==> src/rtl/serial_pkg.sv <==
// Shared definitions for the single-bit serial link: frame state encoding,
// line-level constants and the width helper used by transmitter and receiver.
package serial_pkg;

    typedef enum logic [1:0] {
        IDLE  = 2'd0,
        START = 2'd1,
        DATA  = 2'd2,
        STOP  = 2'd3
    } state_e;

    localparam logic START_BIT = 1'b0;
    localparam logic STOP_BIT  = 1'b1;

    // Ceiling log2; returns 0 for values of 0 or 1.
    function automatic int clog2(input int value);
        int result;
        result = 0;
        for (int v = value - 1; v > 0; v = v >> 1) begin
            result = result + 1;
        end
        return result;
    endfunction

endpackage

==> src/rtl/bit_timer.sv <==
// Bit-period timer: counts 0..CLKS_PER_BIT-1 and flags the last cycle of each
// bit. Held at zero while clear is high so a new bit always starts a full period.
module bit_timer
    import serial_pkg::*;
#(
    parameter int CLKS_PER_BIT = 4
) (
    input  logic clk,
    input  logic rst,
    input  logic clear,
    output logic tick
);

    localparam int TW = (clog2(CLKS_PER_BIT) > 1) ? clog2(CLKS_PER_BIT) : 1;
    localparam logic [TW-1:0] LAST_CNT = TW'(CLKS_PER_BIT - 1);
    localparam logic [TW-1:0] CNT_ONE  = TW'(32'd1);

    logic [TW-1:0] cnt_q;
    logic [TW-1:0] cnt_d;

    // Next count: hold at zero when cleared, wrap at the end of a bit period.
    always_comb begin
        cnt_d = cnt_q;
        if (clear) begin
            cnt_d = '0;
        end else if (cnt_q == LAST_CNT) begin
            cnt_d = '0;
        end else begin
            cnt_d = cnt_q + CNT_ONE;
        end
    end

    // Count register.
    always_ff @(posedge clk or posedge rst) begin
        if (rst) begin
            cnt_q <= '0;
        end else begin
            cnt_q <= cnt_d;
        end
    end

    assign tick = !clear && (cnt_q == LAST_CNT);

endmodule

==> src/rtl/piso_serial_tx.sv <==
// Framed parallel-in serial-out transmitter: start bit, DATA_W data bits LSB
// first, stop bit, each held CLKS_PER_BIT cycles. All outputs are registered.
module piso_serial_tx
    import serial_pkg::*;
#(
    parameter int DATA_W       = 8,
    parameter int CLKS_PER_BIT = 4
) (
    input  logic              clk,
    input  logic              rst,
    input  logic [DATA_W-1:0] din,
    input  logic              din_valid,
    output logic              din_ready,
    output logic              sout,
    output logic              busy,
    output logic              done
);

    localparam int BW = clog2(DATA_W);
    localparam logic [BW-1:0] LAST_BIT = BW'(DATA_W - 1);
    localparam logic [BW-1:0] BIT_ONE  = BW'(32'd1);

    state_e            state_q, state_d;
    logic [DATA_W-1:0] shreg_q, shreg_d;
    logic [BW-1:0]     bitcnt_q, bitcnt_d;
    logic              sout_q, sout_d;
    logic              ready_q, ready_d;
    logic              busy_q, busy_d;
    logic              done_q, done_d;
    logic              tick_s;
    logic              timer_clear_s;

    assign timer_clear_s = (state_q == IDLE);

    bit_timer #(
        .CLKS_PER_BIT(CLKS_PER_BIT)
    ) u_bit_timer (
        .clk  (clk),
        .rst  (rst),
        .clear(timer_clear_s),
        .tick (tick_s)
    );

    // Frame sequencing; every output is computed one cycle ahead and registered.
    always_comb begin
        state_d  = state_q;
        shreg_d  = shreg_q;
        bitcnt_d = bitcnt_q;
        sout_d   = sout_q;
        ready_d  = ready_q;
        busy_d   = busy_q;
        done_d   = 1'b0;
        case (state_q)
            IDLE: begin
                sout_d  = STOP_BIT;
                ready_d = 1'b1;
                busy_d  = 1'b0;
                if (din_valid && ready_q) begin
                    shreg_d  = din;
                    bitcnt_d = '0;
                    state_d  = START;
                    sout_d   = START_BIT;
                    ready_d  = 1'b0;
                    busy_d   = 1'b1;
                end else begin
                    state_d = IDLE;
                end
            end
            START: begin
                if (tick_s) begin
                    state_d = DATA;
                    sout_d  = shreg_q[0];
                    shreg_d = {1'b0, shreg_q[DATA_W-1:1]};
                end else begin
                    state_d = START;
                end
            end
            DATA: begin
                if (tick_s) begin
                    if (bitcnt_q == LAST_BIT) begin
                        state_d  = STOP;
                        sout_d   = STOP_BIT;
                        bitcnt_d = '0;
                    end else begin
                        // Line already carries the old bit 0; present the next one.
                        sout_d   = shreg_q[0];
                        shreg_d  = {1'b0, shreg_q[DATA_W-1:1]};
                        bitcnt_d = bitcnt_q + BIT_ONE;
                    end
                end else begin
                    state_d = DATA;
                end
            end
            STOP: begin
                if (tick_s) begin
                    state_d = IDLE;
                    done_d  = 1'b1;
                    ready_d = 1'b1;
                    busy_d  = 1'b0;
                    sout_d  = STOP_BIT;
                end else begin
                    state_d = STOP;
                end
            end
            default: begin
                state_d  = IDLE;
                sout_d   = STOP_BIT;
                ready_d  = 1'b0;
                busy_d   = 1'b0;
                bitcnt_d = '0;
            end
        endcase
    end

    // State and output registers; reset forces an idle-high line with no frame.
    always_ff @(posedge clk or posedge rst) begin
        if (rst) begin
            state_q  <= IDLE;
            shreg_q  <= '0;
            bitcnt_q <= '0;
            sout_q   <= STOP_BIT;
            ready_q  <= 1'b0;
            busy_q   <= 1'b0;
            done_q   <= 1'b0;
        end else begin
            state_q  <= state_d;
            shreg_q  <= shreg_d;
            bitcnt_q <= bitcnt_d;
            sout_q   <= sout_d;
            ready_q  <= ready_d;
            busy_q   <= busy_d;
            done_q   <= done_d;
        end
    end

    assign din_ready = ready_q;
    assign sout      = sout_q;
    assign busy      = busy_q;
    assign done      = done_q;

endmodule

==> config.mk <==
export PLATFORM = asap7
export DESIGN_NAME = piso_serial_tx
export DESIGN_NICKNAME = d
export VERILOG_FILES = /design/src/rtl/serial_pkg.sv /design/src/rtl/bit_timer.sv /design/src/rtl/piso_serial_tx.sv
export SDC_FILE = /design/constraint.sdc
export NUM_CORES = 1
export LEC_CHECK = 0
export BUFFER_PORTS_ARGS = -buffer_cell BUFx2_ASAP7_75t_R
export CORE_ASPECT_RATIO = 0.7
export CORE_MARGIN = 2
export CORE_UTILIZATION = 60
export CORNER = WC
export CTS_BUF_LIST = BUFx4_ASAP7_75t_R BUFx8_ASAP7_75t_R BUFx16f_ASAP7_75t_R
export DETAILED_ROUTE_END_ITERATION = 10
export PLACE_DENSITY = 0.94
export SYNTH_ARGS = -nofsm -noshare
export SYNTH_HDL_FRONTEND = slang
export SYNTH_HIERARCHICAL = 1
export SYNTH_MINIMUM_KEEP_SIZE = 0
export SYNTH_SLANG_ARGS = --single-unit
export TNS_END_PERCENT = 1
==> constraint.sdc <==
# times in ps, capacitances in fF
create_clock -name clk -period 990 [get_ports clk]
set_clock_uncertainty 5 [all_clocks]
set_input_delay 99 -clock clk [delete_from_list [all_inputs] [get_ports clk]]
set_output_delay 99 -clock clk [all_outputs]
set_load 10 [all_outputs]
Word-level counts from Yosys, hierarchy flattened
Cells that the tools add are included. Widths: inputs -> output; s select.

Bits of input ports: 11. Output and inout port bits: 4. Logic and storage cells: 61. Register bits after elaboration: 19.

Eq/ne operators: 11. Add/sub/neg operators: 2. Reduce and logical (&&, ||, !) cells: 11. Multiplexer cells: 29.

Operators by type and width (number): $mux 8 (4); $pmux 8 s3 (1); $mux 2 (6); $mux 1 (10); $ne 2x2->1 const B (5); $mux 3 (3); $pmux 2 s4 (1); $eq 2x2->1 const B (3); $pmux 3 s2 (1); $reduce_and 3->1 (2); $reduce_and 5->1 (1); $pmux 1 s2 (2); $pmux 1 s4 (1); $reduce_bool 2->1 (2); $add 3x1->3 const B (1); $eq 3x3->1 const B (1); $ne 3x3->1 const B (1); $reduce_bool 3->1 (1); $add 2x1->2 const B (1); $eq 2x1->1 const B (1); $logic_and 1x1->1 (2); $logic_not 2->1 (1); $reduce_and 2->1 (1); $logic_not 1->1 (1).

Longest topological paths before layout
Gate-level depths: netlist of the first run.

Depth in word-level cells: 5. Gate-level depth with buffers: 9. Mapped depth without buffers: 7.

By module
Netlist of the first run, hierarchy kept.

By module, submodules not included: piso_serial_tx (times used 1, area each 13.778 um^2, cells an instance 103, seq. area each 6.444 um^2); bit_timer (times used 1, area each 1.443 um^2, cells an instance 10, seq. area each 0.758 um^2).

Least setup slack after synthesis of the first run
Ideal clock, no wire load.

Path type: flip-flop to flip-flop. Start point: reg state_q[1]. End point: reg shreg_q[7]. Clock period less this slack: 477.6 ps. Stages on the path, launching flop included: 9. Arrival time: 437.8 ps. Path buffers: 2. Setup time: 34.8 ps. Required time: 950.2 ps. Path slack: 512.4 ps. Path through: DFFASRHQNx1 AND2x2 OR3x1 INVx2 BUFx2 AND4x1 BUFx2 OA211x2 AO21x1.

Word-level cells in the longest chain between the ends: 5. Elaborated cells on any way between the ends: 12. Those cells by class: eq/ne: 6; mux: 1; reduce/logical: 5.

RTL lines: from (decl) (RTL line piso_serial_tx.sv:23) `state_e state_q, state_d;`; from (signal assigned) (RTL line piso_serial_tx.sv:126) `state_q <= state_d;`; $logic_not 2->1 (*) (RTL line piso_serial_tx.sv:33) `assign timer_clear_s = (state_q == IDLE);`; named net timer_clear_s (RTL line piso_serial_tx.sv:31) `logic timer_clear_s;`; $logic_not 1->1 (*) (RTL line bit_timer.sv:42) `assign tick = !clear && (cnt_q == LAST_CNT);`; $logic_and 1x1->1 (*) (RTL line bit_timer.sv:42); named net tick_s (RTL line piso_serial_tx.sv:30) `logic tick_s;`; $ne 2x2->1 (no source line); $reduce_and 5->1 (no source line) (*); to (signal assigned) (RTL line piso_serial_tx.sv:127) `shreg_q <= shreg_d;`; to (decl) (RTL line piso_serial_tx.sv:24) `logic [DATA_W-1:0] shreg_q, shreg_d;`.

Mark *: on every way through the listed nets, which the timed path passes. The rest lies on a longest branch. A chain may end at the register's enable or synchronous reset.

Final worst setup path of the first run
Start point: reg state_q[1]. End point: reg shreg_q[4].

Same word-level chain as after synthesis.

==> results of run 1 <==
worst max-delay path, delay by kind of cell (launching register included):
family                 cells  cell delay [ps]
buffers and inverters      1               31
AO/OA/AOI/OAI              1               29
AND/OR/NAND/NOR            4              267
flip-flops                 1              129
routing by layer:
| layer | vias to the layer above | GRT usage | share of wire | wire, µm |
|---|---|---|---|---|
| M1 | 397 | - | - | - |
| M2 | 582 | 0.0890 | 0.37 | 96 |
| M4 | 15 | 0.0187 | 0.095 | 25 |
| M3 | 82 | 0.0842 | 0.50 | 132 |
| M7 | - | 0 | 0 | 0 |
| M6 | 0 | 0 | 0 | 0 |
| M5 | 0 | 0.0128 | 0.034 | 9 |
sequential cells by signal (all words and copies together), names as in the netlist:
name / cells
din_ready: 1
shreg_q: 8
state_q: 2
bitcnt_q: 3
sout: 1
done: 1
u_bit_timer/cnt_q: 2
busy: 1
stage by stage:
stage / instance area (µm²) / setup slack [ps] / hold slack (ps)
after CTS: 17.7 / 507 / 21.2
after floorplan: 16.0 / 512 / 74.8
after global routing: 17.7 / 486 / 19.8
final: 17.7 / 499 / 22.7
after detailed placement: 17.3 / 507 / 79.9
after global placement: 17.3 / 515 / 78.6
power groups by stage:
stage | Sequential, mW | Clock [mW] | Combinational [mW]
3_5_place_dp | 0.0333 | 0 | 0.0579
5_1_grt | 0.0333 | 0.0115 | 0.0610
2_1_floorplan | 0.0319 | 0 | 0.0568
4_1_cts | 0.0329 | 0.0109 | 0.0583
3_3_place_gp | 0.0331 | 0 | 0.0565
6_report | 0.0328 | 0.0106 | 0.0589
Yosys cell counts (all sizes together):
cell type and count:
NAND2 5, OA21 7, OR3 11, AND4 1, INV 21, AND3 4
XOR2 2, OA211 3, AO21 9, OAI21 2, NOR2 4, DFFASRHQN 19
BUF 6, AND2 8, AOI21 3, OR4 1, AO32 2, OR2 3
TIEHI 2
cell type report:
type / count / area [µm²]
multi-input cells: 65 / 6.40
flip-flops and latches: 19 / 7.20
repair buffers: 14 / 1.02
fillers: 136 / 6.39
tie cells: 19 / 0.831
clock buffers: 4 / 0.408
well taps: 30 / 0.875
inverters: 21 / 0.933
how the worst min path moves through the flow:
| stage | start | slack, ps | cells past startpoint | endpoint |
|---|---|---|---|---|
| global placement | sout$_DFFE_PP1P_ | 79 | 1 | sout$_DFFE_PP1P_ |
| CTS | rst | 21 | 2 | u_bit_timer/cnt_q[0]$_DFF_PP0_ |
| detailed placement | sout$_DFFE_PP1P_ | 80 | 1 | sout$_DFFE_PP1P_ |
| finish | rst | 23 | 2 | u_bit_timer/cnt_q[0]$_DFF_PP0_ |
| global route | rst | 20 | 2 | u_bit_timer/cnt_q[0]$_DFF_PP0_ |
| floorplan | rst | 75 | 1 | u_bit_timer/cnt_q[0]$_DFF_PP0_ |
kinds of logic after synthesis:
logic type	after synthesis	synth area share
xor+xnor	2	0.0230
simple gates	37	0.222
compound gates	26	0.175
flops	19	0.473
other cells	2	0.00575
buf+inv	27	0.101
==> impl_metrics.tcl, run 1 <==
set metrics [dict create \
    core-area_um2 24.1 \
    wl_um 263 \
    grt_pass1_vias 971 \
    cts_setup_buffers 0 \
    port_buffers 14 \
    seq_area_frac_synth 0.473 \
    setup.worst_path.end_class "flop" \
    endpoint "shreg_q[4]$_DFFE_PP0P_" \
    rsz0062_at_grt "false" \
    wl_per_cell_um 1.53 \
    finalPower_uw 102 \
    grt_max_degree 18 \
    via_per_inst 6.26 \
    gp_routability_congestion 0.501 \
    start_util 0.633 \
    report.final.slew_viol_count 0 \
    ant_nets 0 \
    fmax_mhz 2040 \
    drt_iter0_markers 36 \
    utilization 0.735 \
    synth_area_per_cell_um2 0.135 \
    synth_top_area_frac 0.473 \
    ir_worst_vdd_uv 1300 \
    die_h_um 8.21 \
    cts.sinks 19 \
    tns_ps 0 \
    io_pins 15 \
    clockPowerShare 0.104 \
    worstSetupStartpoint "state_q[1]$_DFFE_PP0P_" \
    cts.htree.levels 1 \
    crit_path_cell_trace "AND2x2, OR3x1, INVx2, AND4x1, NOR2x2, OAI21x1" \
    insertion_delay_ps 73 \
    dr.pass1.iters 2 \
    stdcell_count 172 \
    seq_power_share 0.321 \
    powerDensity_nw_per_um2 5790 \
    reg2reg_setup_slack_ps 499 \
    p_sw_uw 40.7 \
    finish.net_count 154 \
    rows 15 \
    clk_path_buf_depth 2 \
    hold_viol_final 0 \
    swShare 0.398 \
    crit_type "flop to flop" \
    slowest_stage "DFFASRHQNx1" \
    cts_tree "done" \
    cp_max_fo 9 \
    die_x_um 10.0 \
    yosysWarnings 33 \
    numCtsBuffers 3 \
    crit_path_start_kind "flop" \
    syn_inst 113 \
    p_leak_nw 155 \
    synth_area_um2 15.2 \
    r2r-end "shreg_q[4]$_DFFE_PP0P_" \
    p_comb_frac 0.575 \
    dieArea_um2 82.3 \
    status "finished, final reports clean" \
    finalSetupViolCount 0 \
    drcViolationCount 0 \
    drive_gt1_frac 0.289 \
    r2r-start "state_q[1]$_DFFE_PP0P_" \
    hold_path.class "input pin to asynchronous set/reset pin" \
    worstMarginPinSlew_ps 233 \
    ctsResizeCount 0 \
    max_stage_delay_ps 129 \
    internal_power_uw 61.4 \
    area_delta_synth_final_pct 16.1 \
    diodes 0 \
    yosysTopAreaCell "DFFASRHQNx1" \
    rr_worst_depth 6 \
    synth_cell_type_count 24 \
    fin_crit_ps 491 \
    hold_buffers 0 \
    layout_common_cells "INVx1, DFFASRHQNx1, TIEHIx1" \
    ys_ff_latch 19 \
    cp.required_ps 1030 \
    cts-root-buf "BUFx4" \
    dpl.cell_count 168 \
    dr_total_vias 1076 \
    grt_pass1_wl_um 448 \
    dp_hpwl_um 207 \
    period_share 0.496 \
    drv_cap 0 \
    final_common_cell "INVx1" \
    grt_overflow 0 \
    slew_headroom 0.271 \
    cp.arrival_ps 530 \
    track_usage 0.0420 \
    yosys-top-cells-area "DFFASRHQNx1, OR3x1, INVx1" \
    path_clk_slew_ps 30 \
]
Power figures use the tool's default switching activity.
==> run 2: changes to the inputs <==
--- a/config.mk
+++ b/config.mk
@@ -5,14 +5,15 @@
 export SDC_FILE = /design/constraint.sdc
 export NUM_CORES = 1
 export LEC_CHECK = 0
+export ABC_AREA = 1
 export BUFFER_PORTS_ARGS = -buffer_cell BUFx2_ASAP7_75t_R
 export CORE_ASPECT_RATIO = 0.7
 export CORE_MARGIN = 2
-export CORE_UTILIZATION = 60
+export CORE_UTILIZATION = 52
 export CORNER = WC
 export CTS_BUF_LIST = BUFx4_ASAP7_75t_R BUFx8_ASAP7_75t_R BUFx16f_ASAP7_75t_R
 export DETAILED_ROUTE_END_ITERATION = 10
-export PLACE_DENSITY = 0.94
+export PLACE_DENSITY = 0.87
 export SYNTH_ARGS = -nofsm -noshare
 export SYNTH_HDL_FRONTEND = slang
 export SYNTH_HIERARCHICAL = 1
==> constraint.sdc (replaced) <==
# times in ps, capacitances in fF
create_clock -name clk -period 410 [get_ports clk]
set_clock_uncertainty 5 [all_clocks]
set_input_delay 41 -clock clk [delete_from_list [all_inputs] [get_ports clk]]
set_output_delay 41 -clock clk [all_outputs]
set_load 10 [all_outputs]
==> run 2 against run 1 <==
Utilization fell by 6.6 points. Largest cell class is now multi-input combinational cells. Setup slack got worse by 480 ps. Register-to-register slack worse by 480 ps. Combinational power increased to 2.8 times the previous value. First-iteration DRC count down 39%. Critical path type unchanged. Critical path depth up 2. Maximum frequency up 25%. Final area grew 18%. Count of clock-buffer cells in the layout unchanged.
==> impl_metrics.tcl, run 2 <==
set metrics [dict create \
    status "finished, final reports clean" \
    hold_slack_ps 7.93 \
    die_h_um 8.81 \
    postLayoutSetupSlackWorst_ps 16.8 \
    yosysWarnings 33 \
    async_flop_share 1.00 \
    syn_inst 135 \
    report.final.slew_viol_count 0 \
    synth-xor-area-share 0.0187 \
    cts.htree.levels 1 \
    r2r-start "state_q[0]$_DFFE_PP0P_" \
    hold_path.class "input pin to asynchronous set/reset pin" \
    seq_area_frac_synth 0.420 \
    gp_routability_congestion 0.487 \
    cp.arrival_ps 459 \
    synth_fa_ha_area_frac 0 \
    path_clk_slew_ps 32 \
    crit_type "flop to flop" \
    drt_iter0_markers 22 \
    drcViolationCount 0 \
    grtUsagem3 0.0774 \
    dr_total_vias 1138 \
    cts-root-buf "BUFx4" \
    synth_area_per_cell_um2 0.127 \
    p_leak_nw 188 \
    insertion_delay_ps 74 \
    wl_um 297 \
    port_buffers 14 \
    numCtsBuffers 3 \
    synthMostInstantiatedCell "INVx1" \
    fin_crit_ps 393 \
    core-area_um2 31.2 \
    ant_nets 0 \
    synthTopCellsByCount "INVx1, NOR2x1, DFFASRHQNx1" \
    yosys-top-cells-area "DFFASRHQNx1, NOR2x1, AOI21x1" \
    grt_pass1_wl_um 505 \
    diodes 0 \
    cts.sinks 19 \
    synth-simple-area-share 0.253 \
    top_register "shreg_q" \
    finish.net_count 188 \
    track_usage 0.0400 \
    hold_viol_final 0 \
    rows 17 \
    fill_cells 177 \
    layout_common_cells "INVx1, NOR2x1, BUFx2" \
    via_per_inst 5.42 \
    grtUsagem4 0.0190 \
    slew_headroom 0.670 \
    start_util 0.550 \
    final_common_cell "INVx1" \
    place_ws_ps -0.0627 \
    fmax_mhz 2540 \
    largest_register_ffs 8 \
    wl_per_cell_um 1.41 \
    finalSetupViolCount 0 \
    synth_top_area_frac 0.420 \
    drive_gt1_frac 0.233 \
    dp_hpwl_um 240 \
    ir_worst_vdd_uv 4410 \
    clk_path_buf_depth 2 \
    grt_max_degree 16 \
    worstMarginPinSlew_ps 106 \
    ys_ff_latch 19 \
    io_pins 15 \
    drv_cap 0 \
    dr.pass1.iters 2 \
    period_share 0.959 \
    dieArea_um2 95.7 \
    utilization 0.669 \
    setup.worst_path.end_class "flop" \
    synth_area_um2 17.2 \
    worstSetupStartpoint "state_q[0]$_DFFE_PP0P_" \
    cp.required_ps 476 \
    ys.flop_type "DFFASRHQNx1" \
    synth_cell_type_count 24 \
    grt_overflow 0 \
    die_x_um 10.9 \
    cts_tree "done" \
    reg.largest.list "shreg_q x8, bitcnt_q x3" \
    grt_pass1_vias 1102 \
    yosysTopAreaCell "DFFASRHQNx1" \
    synth_compound_area_frac 0.200 \
    crit_path_start_kind "flop" \
    powerDensity_nw_per_um2 12800 \
    area_delta_synth_final_pct 21.7 \
    synth_comb_area_leader "simple AND/OR/NAND/NOR gates" \
    globalRoutem2Util 0.0894 \
    grt_busiest_layer "M2" \
    rsz0062_at_grt "false" \
    cp_max_fo 10 \
]
==> run 2: changes by cell type after synthesis, sizes merged, moves of 3 or more <==
cell and delta:
NAND2 +10, BUF -3, OAI21 +9, OA211 -3, OA21 -6, INV +11
AND2 -6, OR2 -3, AOI21 +8, OR3 -11, NOR2 +20
==> run 2: layout make-up <==
cell class	count	area, µm²	share of cell area
Clock buffer	4	0.408	0.0195
Tie cell	19	0.831	0.0398
Sequential cell	19	7.20	0.345
Timing Repair Buffer	23	1.87	0.0893
Inverter	32	1.50	0.0719
Tap cell	34	0.991	0.0475
Multi-Input combinational cell	79	8.09	0.387
==> run 2: per-stage QoR <==
step                      instance area (µm²)  power, mW  std cells  setup TNS [ps]
after floorplan                          17.9      0.217        152           -23.0
after global placement                   20.0      0.233        202               0
after detailed placement                 20.0      0.236        202         -0.0627
after CTS                                20.6      0.262        208               0
after global routing                     20.9      0.280        210               0
final                                    20.9      0.267        210               0
==> run 2: cell families (layout without fill, tap and decap cells) <==
logic type	after synthesis	in the layout
other cells	2	19
xor+xnor	2	2
simple gates	46	46
flops	19	19
compound gates	31	31
buf+inv	35	59
==> run 2: worst paths after layout <==
check	endpoint	slack, ps	depth (start not counted)
worst min register to register	bitcnt_q[2]$_DFFE_PP0P_	89	1
min in group clk	shreg_q[0]$_DFFE_PP0P_	12	5
worst min-delay path	done$_DFF_PP0_	8	3
max in group asynchronous	bitcnt_q[2]$_DFFE_PP0P_	283	4
worst max register to register	shreg_q[5]$_DFFE_PP0P_	17	8
worst max-delay path	shreg_q[5]$_DFFE_PP0P_	17	8
==> run 2: power by group <==
| group | internal, mW | switching, mW |
|---|---|---|
| Sequential | 0.0661 | 0.00858 |
| Clock | 0.0137 | 0.0130 |
| Combinational | 0.0627 | 0.103 |
| Total | 0.143 | 0.125 |
==> run 2: worst max-delay path, cell delays in order (launching register included) <==
cell	delay (ps)
DFFASRHQNx1	100
BUFx2	49
INVx2	24
NOR2x1	32
NAND2x2	61
OAI21x1	35
BUFx6f	41
NOR2x1	21
NOR2x1	18
==> run 2: timing repair <==
item | CTS | global route
hold buffers | 2 | 0
setup endpoints to repair | 1 | 8
setup buffers | 0 | 2
pin swaps | 1 | 2
cloned | 0 | 0
endpoints found under the hold margin | 9 | 0
resized for setup | 0 | 0
==> run 2: layer usage <==
metal	wire [µm]	up-vias	share of wire
M2	116	614	0.39
M1	-	467	-
M5	9	0	0.030
M3	150	47	0.51
M6	0	0	0
M4	20	10	0.067
M7	0	-	0
==> run 3: changes to the inputs <==
--- a/config.mk
+++ b/config.mk
@@ -5,15 +5,14 @@
 export SDC_FILE = /design/constraint.sdc
 export NUM_CORES = 1
 export LEC_CHECK = 0
-export ABC_AREA = 1
+export ABC_AREA = 0
 export BUFFER_PORTS_ARGS = -buffer_cell BUFx2_ASAP7_75t_R
 export CORE_ASPECT_RATIO = 0.7
 export CORE_MARGIN = 2
-export CORE_UTILIZATION = 52
+export CORE_UTILIZATION = 51
 export CORNER = WC
-export CTS_BUF_LIST = BUFx4_ASAP7_75t_R BUFx8_ASAP7_75t_R BUFx16f_ASAP7_75t_R
 export DETAILED_ROUTE_END_ITERATION = 10
-export PLACE_DENSITY = 0.87
+export PLACE_DENSITY = 0.75
 export SYNTH_ARGS = -nofsm -noshare
 export SYNTH_HDL_FRONTEND = slang
 export SYNTH_HIERARCHICAL = 1
==> run 3 against run 2 <==
Largest power group unchanged. Combinational power fell by 7%. Final area shrank 12%. Routed wire length down 11%. Die area down 5.7%. Hold slack better by 7.7 ps. Critical endpoint is now shreg_q[7]$_DFFE_PP0P_. Utilization fell by 1.0 points. Global-route usage shrank 0.28 points. Count of clock-buffer cells in the layout did not move. Total power down 6.7%. Largest cell class is now flip-flops and latches.
==> impl_metrics.tcl, run 3 (synthesis gave the netlist of run 1 again) <==
set metrics [dict create \
    wl_m2_um 110 \
    tns_ps 0 \
    ir_worst_vdd_uv 3320 \
    rr_worst_depth 6 \
    period_share 0.975 \
    report.final.slew_viol_count 0 \
    fill_cells 153 \
    postLayoutSetupSlackWorst_ps 10.2 \
    ant_nets 0 \
    path_clk_slew_ps 48 \
    reg2reg_setup_slack_ps 10 \
    finalSetupViolCount 0 \
    wl_m4_um 25 \
    drt_iter0_markers 12 \
    drv_cap 0 \
    cts-root-buf "BUFx2" \
    status "finished, final reports clean" \
    finish.net_count 162 \
    dr_wl_m3_um 119 \
    port_buffers 14 \
    hp-start "din[4]" \
    hold_viol_final 0 \
    p_comb_frac 0.619 \
    placed_cell_area_um2 17.8 \
    top_register "shreg_q" \
    p_sw_uw 99.8 \
    wl_per_cell_um 1.46 \
    cts_setup_buffers 0 \
    r2r-end "shreg_q[7]$_DFFE_PP0P_" \
    grt_pass1_vias 964 \
    p_leak_nw 164 \
    cp.required_ps 446 \
    via_per_inst 5.70 \
    cts_tree "done" \
    crit_type "flop to flop" \
    endpoint "shreg_q[7]$_DFFE_PP0P_" \
    hold_path.class "input pin to flop" \
    drcViolationCount 0 \
    clockPowerShare 0.081 \
    die_x_um 10.5 \
    dieArea_um2 90.2 \
    grt_pass1_wl_um 442 \
    clk_path_buf_depth 2 \
    insertion_delay_ps 66 \
    cts.sinks 19 \
    crit_path_start_kind "flop" \
    die_h_um 8.57 \
    grt_overflow 0 \
    cts.htree.levels 1 \
    dp_hpwl_um 211 \
    reg.largest.list "shreg_q x8, bitcnt_q x3" \
    fin_crit_ps 400 \
    final_cell_area_um2 18.3 \
    final_common_cell "BUFx2" \
    swShare 0.400 \
    core-area_um2 27.8 \
    gp_routability_congestion 0.503 \
    numCtsBuffers 3 \
    area_delta_synth_final_pct 20.1 \
    internal_power_uw 149 \
    start_util 0.548 \
    diodes 0 \
    cp_max_fo 9 \
    wl_um 265 \
    drive_gt1_frac 0.340 \
    powerDensity_nw_per_um2 13600 \
    setup.worst_path.end_class "flop" \
    grt_max_degree 18 \
    routed.top_layer "M5" \
    slew_headroom 0.291 \
    worstMarginPinSlew_ps 227 \
    place_ws_ps -4.43 \
    track_usage 0.0372 \
    rsz0062_at_grt "true" \
    cp.arrival_ps 436 \
    dr_total_vias 1038 \
    largest_register_ffs 8 \
    io_pins 15 \
    r2r-start "state_q[0]$_DFFE_PP0P_" \
    dr.pass1.iters 4 \
    seq_power_share 0.300 \
    rows 16 \
    worstSetupStartpoint "state_q[0]$_DFFE_PP0P_" \
    fmax_mhz 2500 \
    layout_common_cells "BUFx2, INVx1, DFFASRHQNx1, TIEHIx1, OR3x1" \
]
-- run 3: cell count changes in the layout (fill, tap and decap cells not counted), moves of 3 or more --
cell,change
OR2x2,+3
OR3x1,+11
OA21x2,+6
BUFx2,+6
AND2x2,+5
NOR2x1,-20
AOI21x1,-8
BUFx4,-4
OAI21x1,-9
NAND2x1,-8
OA211x2,+3
INVx1,-7
-- run 3: critical path, cell delays in order (launching register included) --
cell,delay (ps)
DFFASRHQNx1,106
AND2x4,41
OR3x1,45
INVx2,22
AND4x2,79
OA211x2,52
AO21x1,23
-- run 3: metal layers --
| layer | up-vias | global-route usage |
|---|---|---|
| M5 | 0 | 0.00996 |
| M3 | 57 | 0.0661 |
| M4 | 11 | 0.0192 |
| M1 | 412 | - |
| M7 | - | 0 |
| M2 | 558 | 0.0871 |
| M6 | 0 | 0 |
-- run 3: area by class of cell --
class / instances / area (µm²) / share of cell area
well taps: 32 / 0.933 / 0.0510
inverters: 21 / 0.933 / 0.0510
repair buffers: 22 / 1.60 / 0.0877
clock buffers: 4 / 0.292 / 0.0159
tie cells: 19 / 0.831 / 0.0455
flip-flops and latches: 19 / 7.20 / 0.394
multi-input cells: 65 / 6.49 / 0.355
-- run 3: worst min path at each step --
stage                                     endpoint  slack (ps)  depth (start not counted)
floorplan           u_bit_timer/cnt_q[0]$_DFF_PP0_          17                          1
global placement    u_bit_timer/cnt_q[1]$_DFF_PP0_          46                          2
detailed placement  u_bit_timer/cnt_q[1]$_DFF_PP0_          46                          2
CTS                         shreg_q[4]$_DFFE_PP0P_          13                          4
global route                shreg_q[4]$_DFFE_PP0P_          12                          4
finish                      shreg_q[4]$_DFFE_PP0P_          16                          4
-- run 3: per-stage QoR --
step                      std cells   util  power (mW)  hold WS (ps)
final                           182  0.659       0.249          15.7
after global routing            182  0.659       0.259          12.2
after CTS                       182  0.658       0.250          12.7
after detailed placement        176  0.642       0.229          46.1
after global placement          176  0.642       0.227          45.6
after floorplan                 130      -       0.217          16.8
-- run 3: repair_timing --
item | CTS | global route
hold endpoints to repair | 2 | 0
endpoints found under the setup margin | 6 | 8
hold buffers | 2 | 0
resized for setup | 1 | 1
pin swaps | 0 | 0
-- run 3: power groups by stage --
stage	Clock [mW]	Sequential, mW	Combinational (mW)
after global routing	0.0217	0.0759	0.161
after detailed placement	0	0.0764	0.153
final	0.0202	0.0749	0.154
after CTS	0.0208	0.0751	0.154
after floorplan	0	0.0772	0.139
after global placement	0	0.0759	0.151
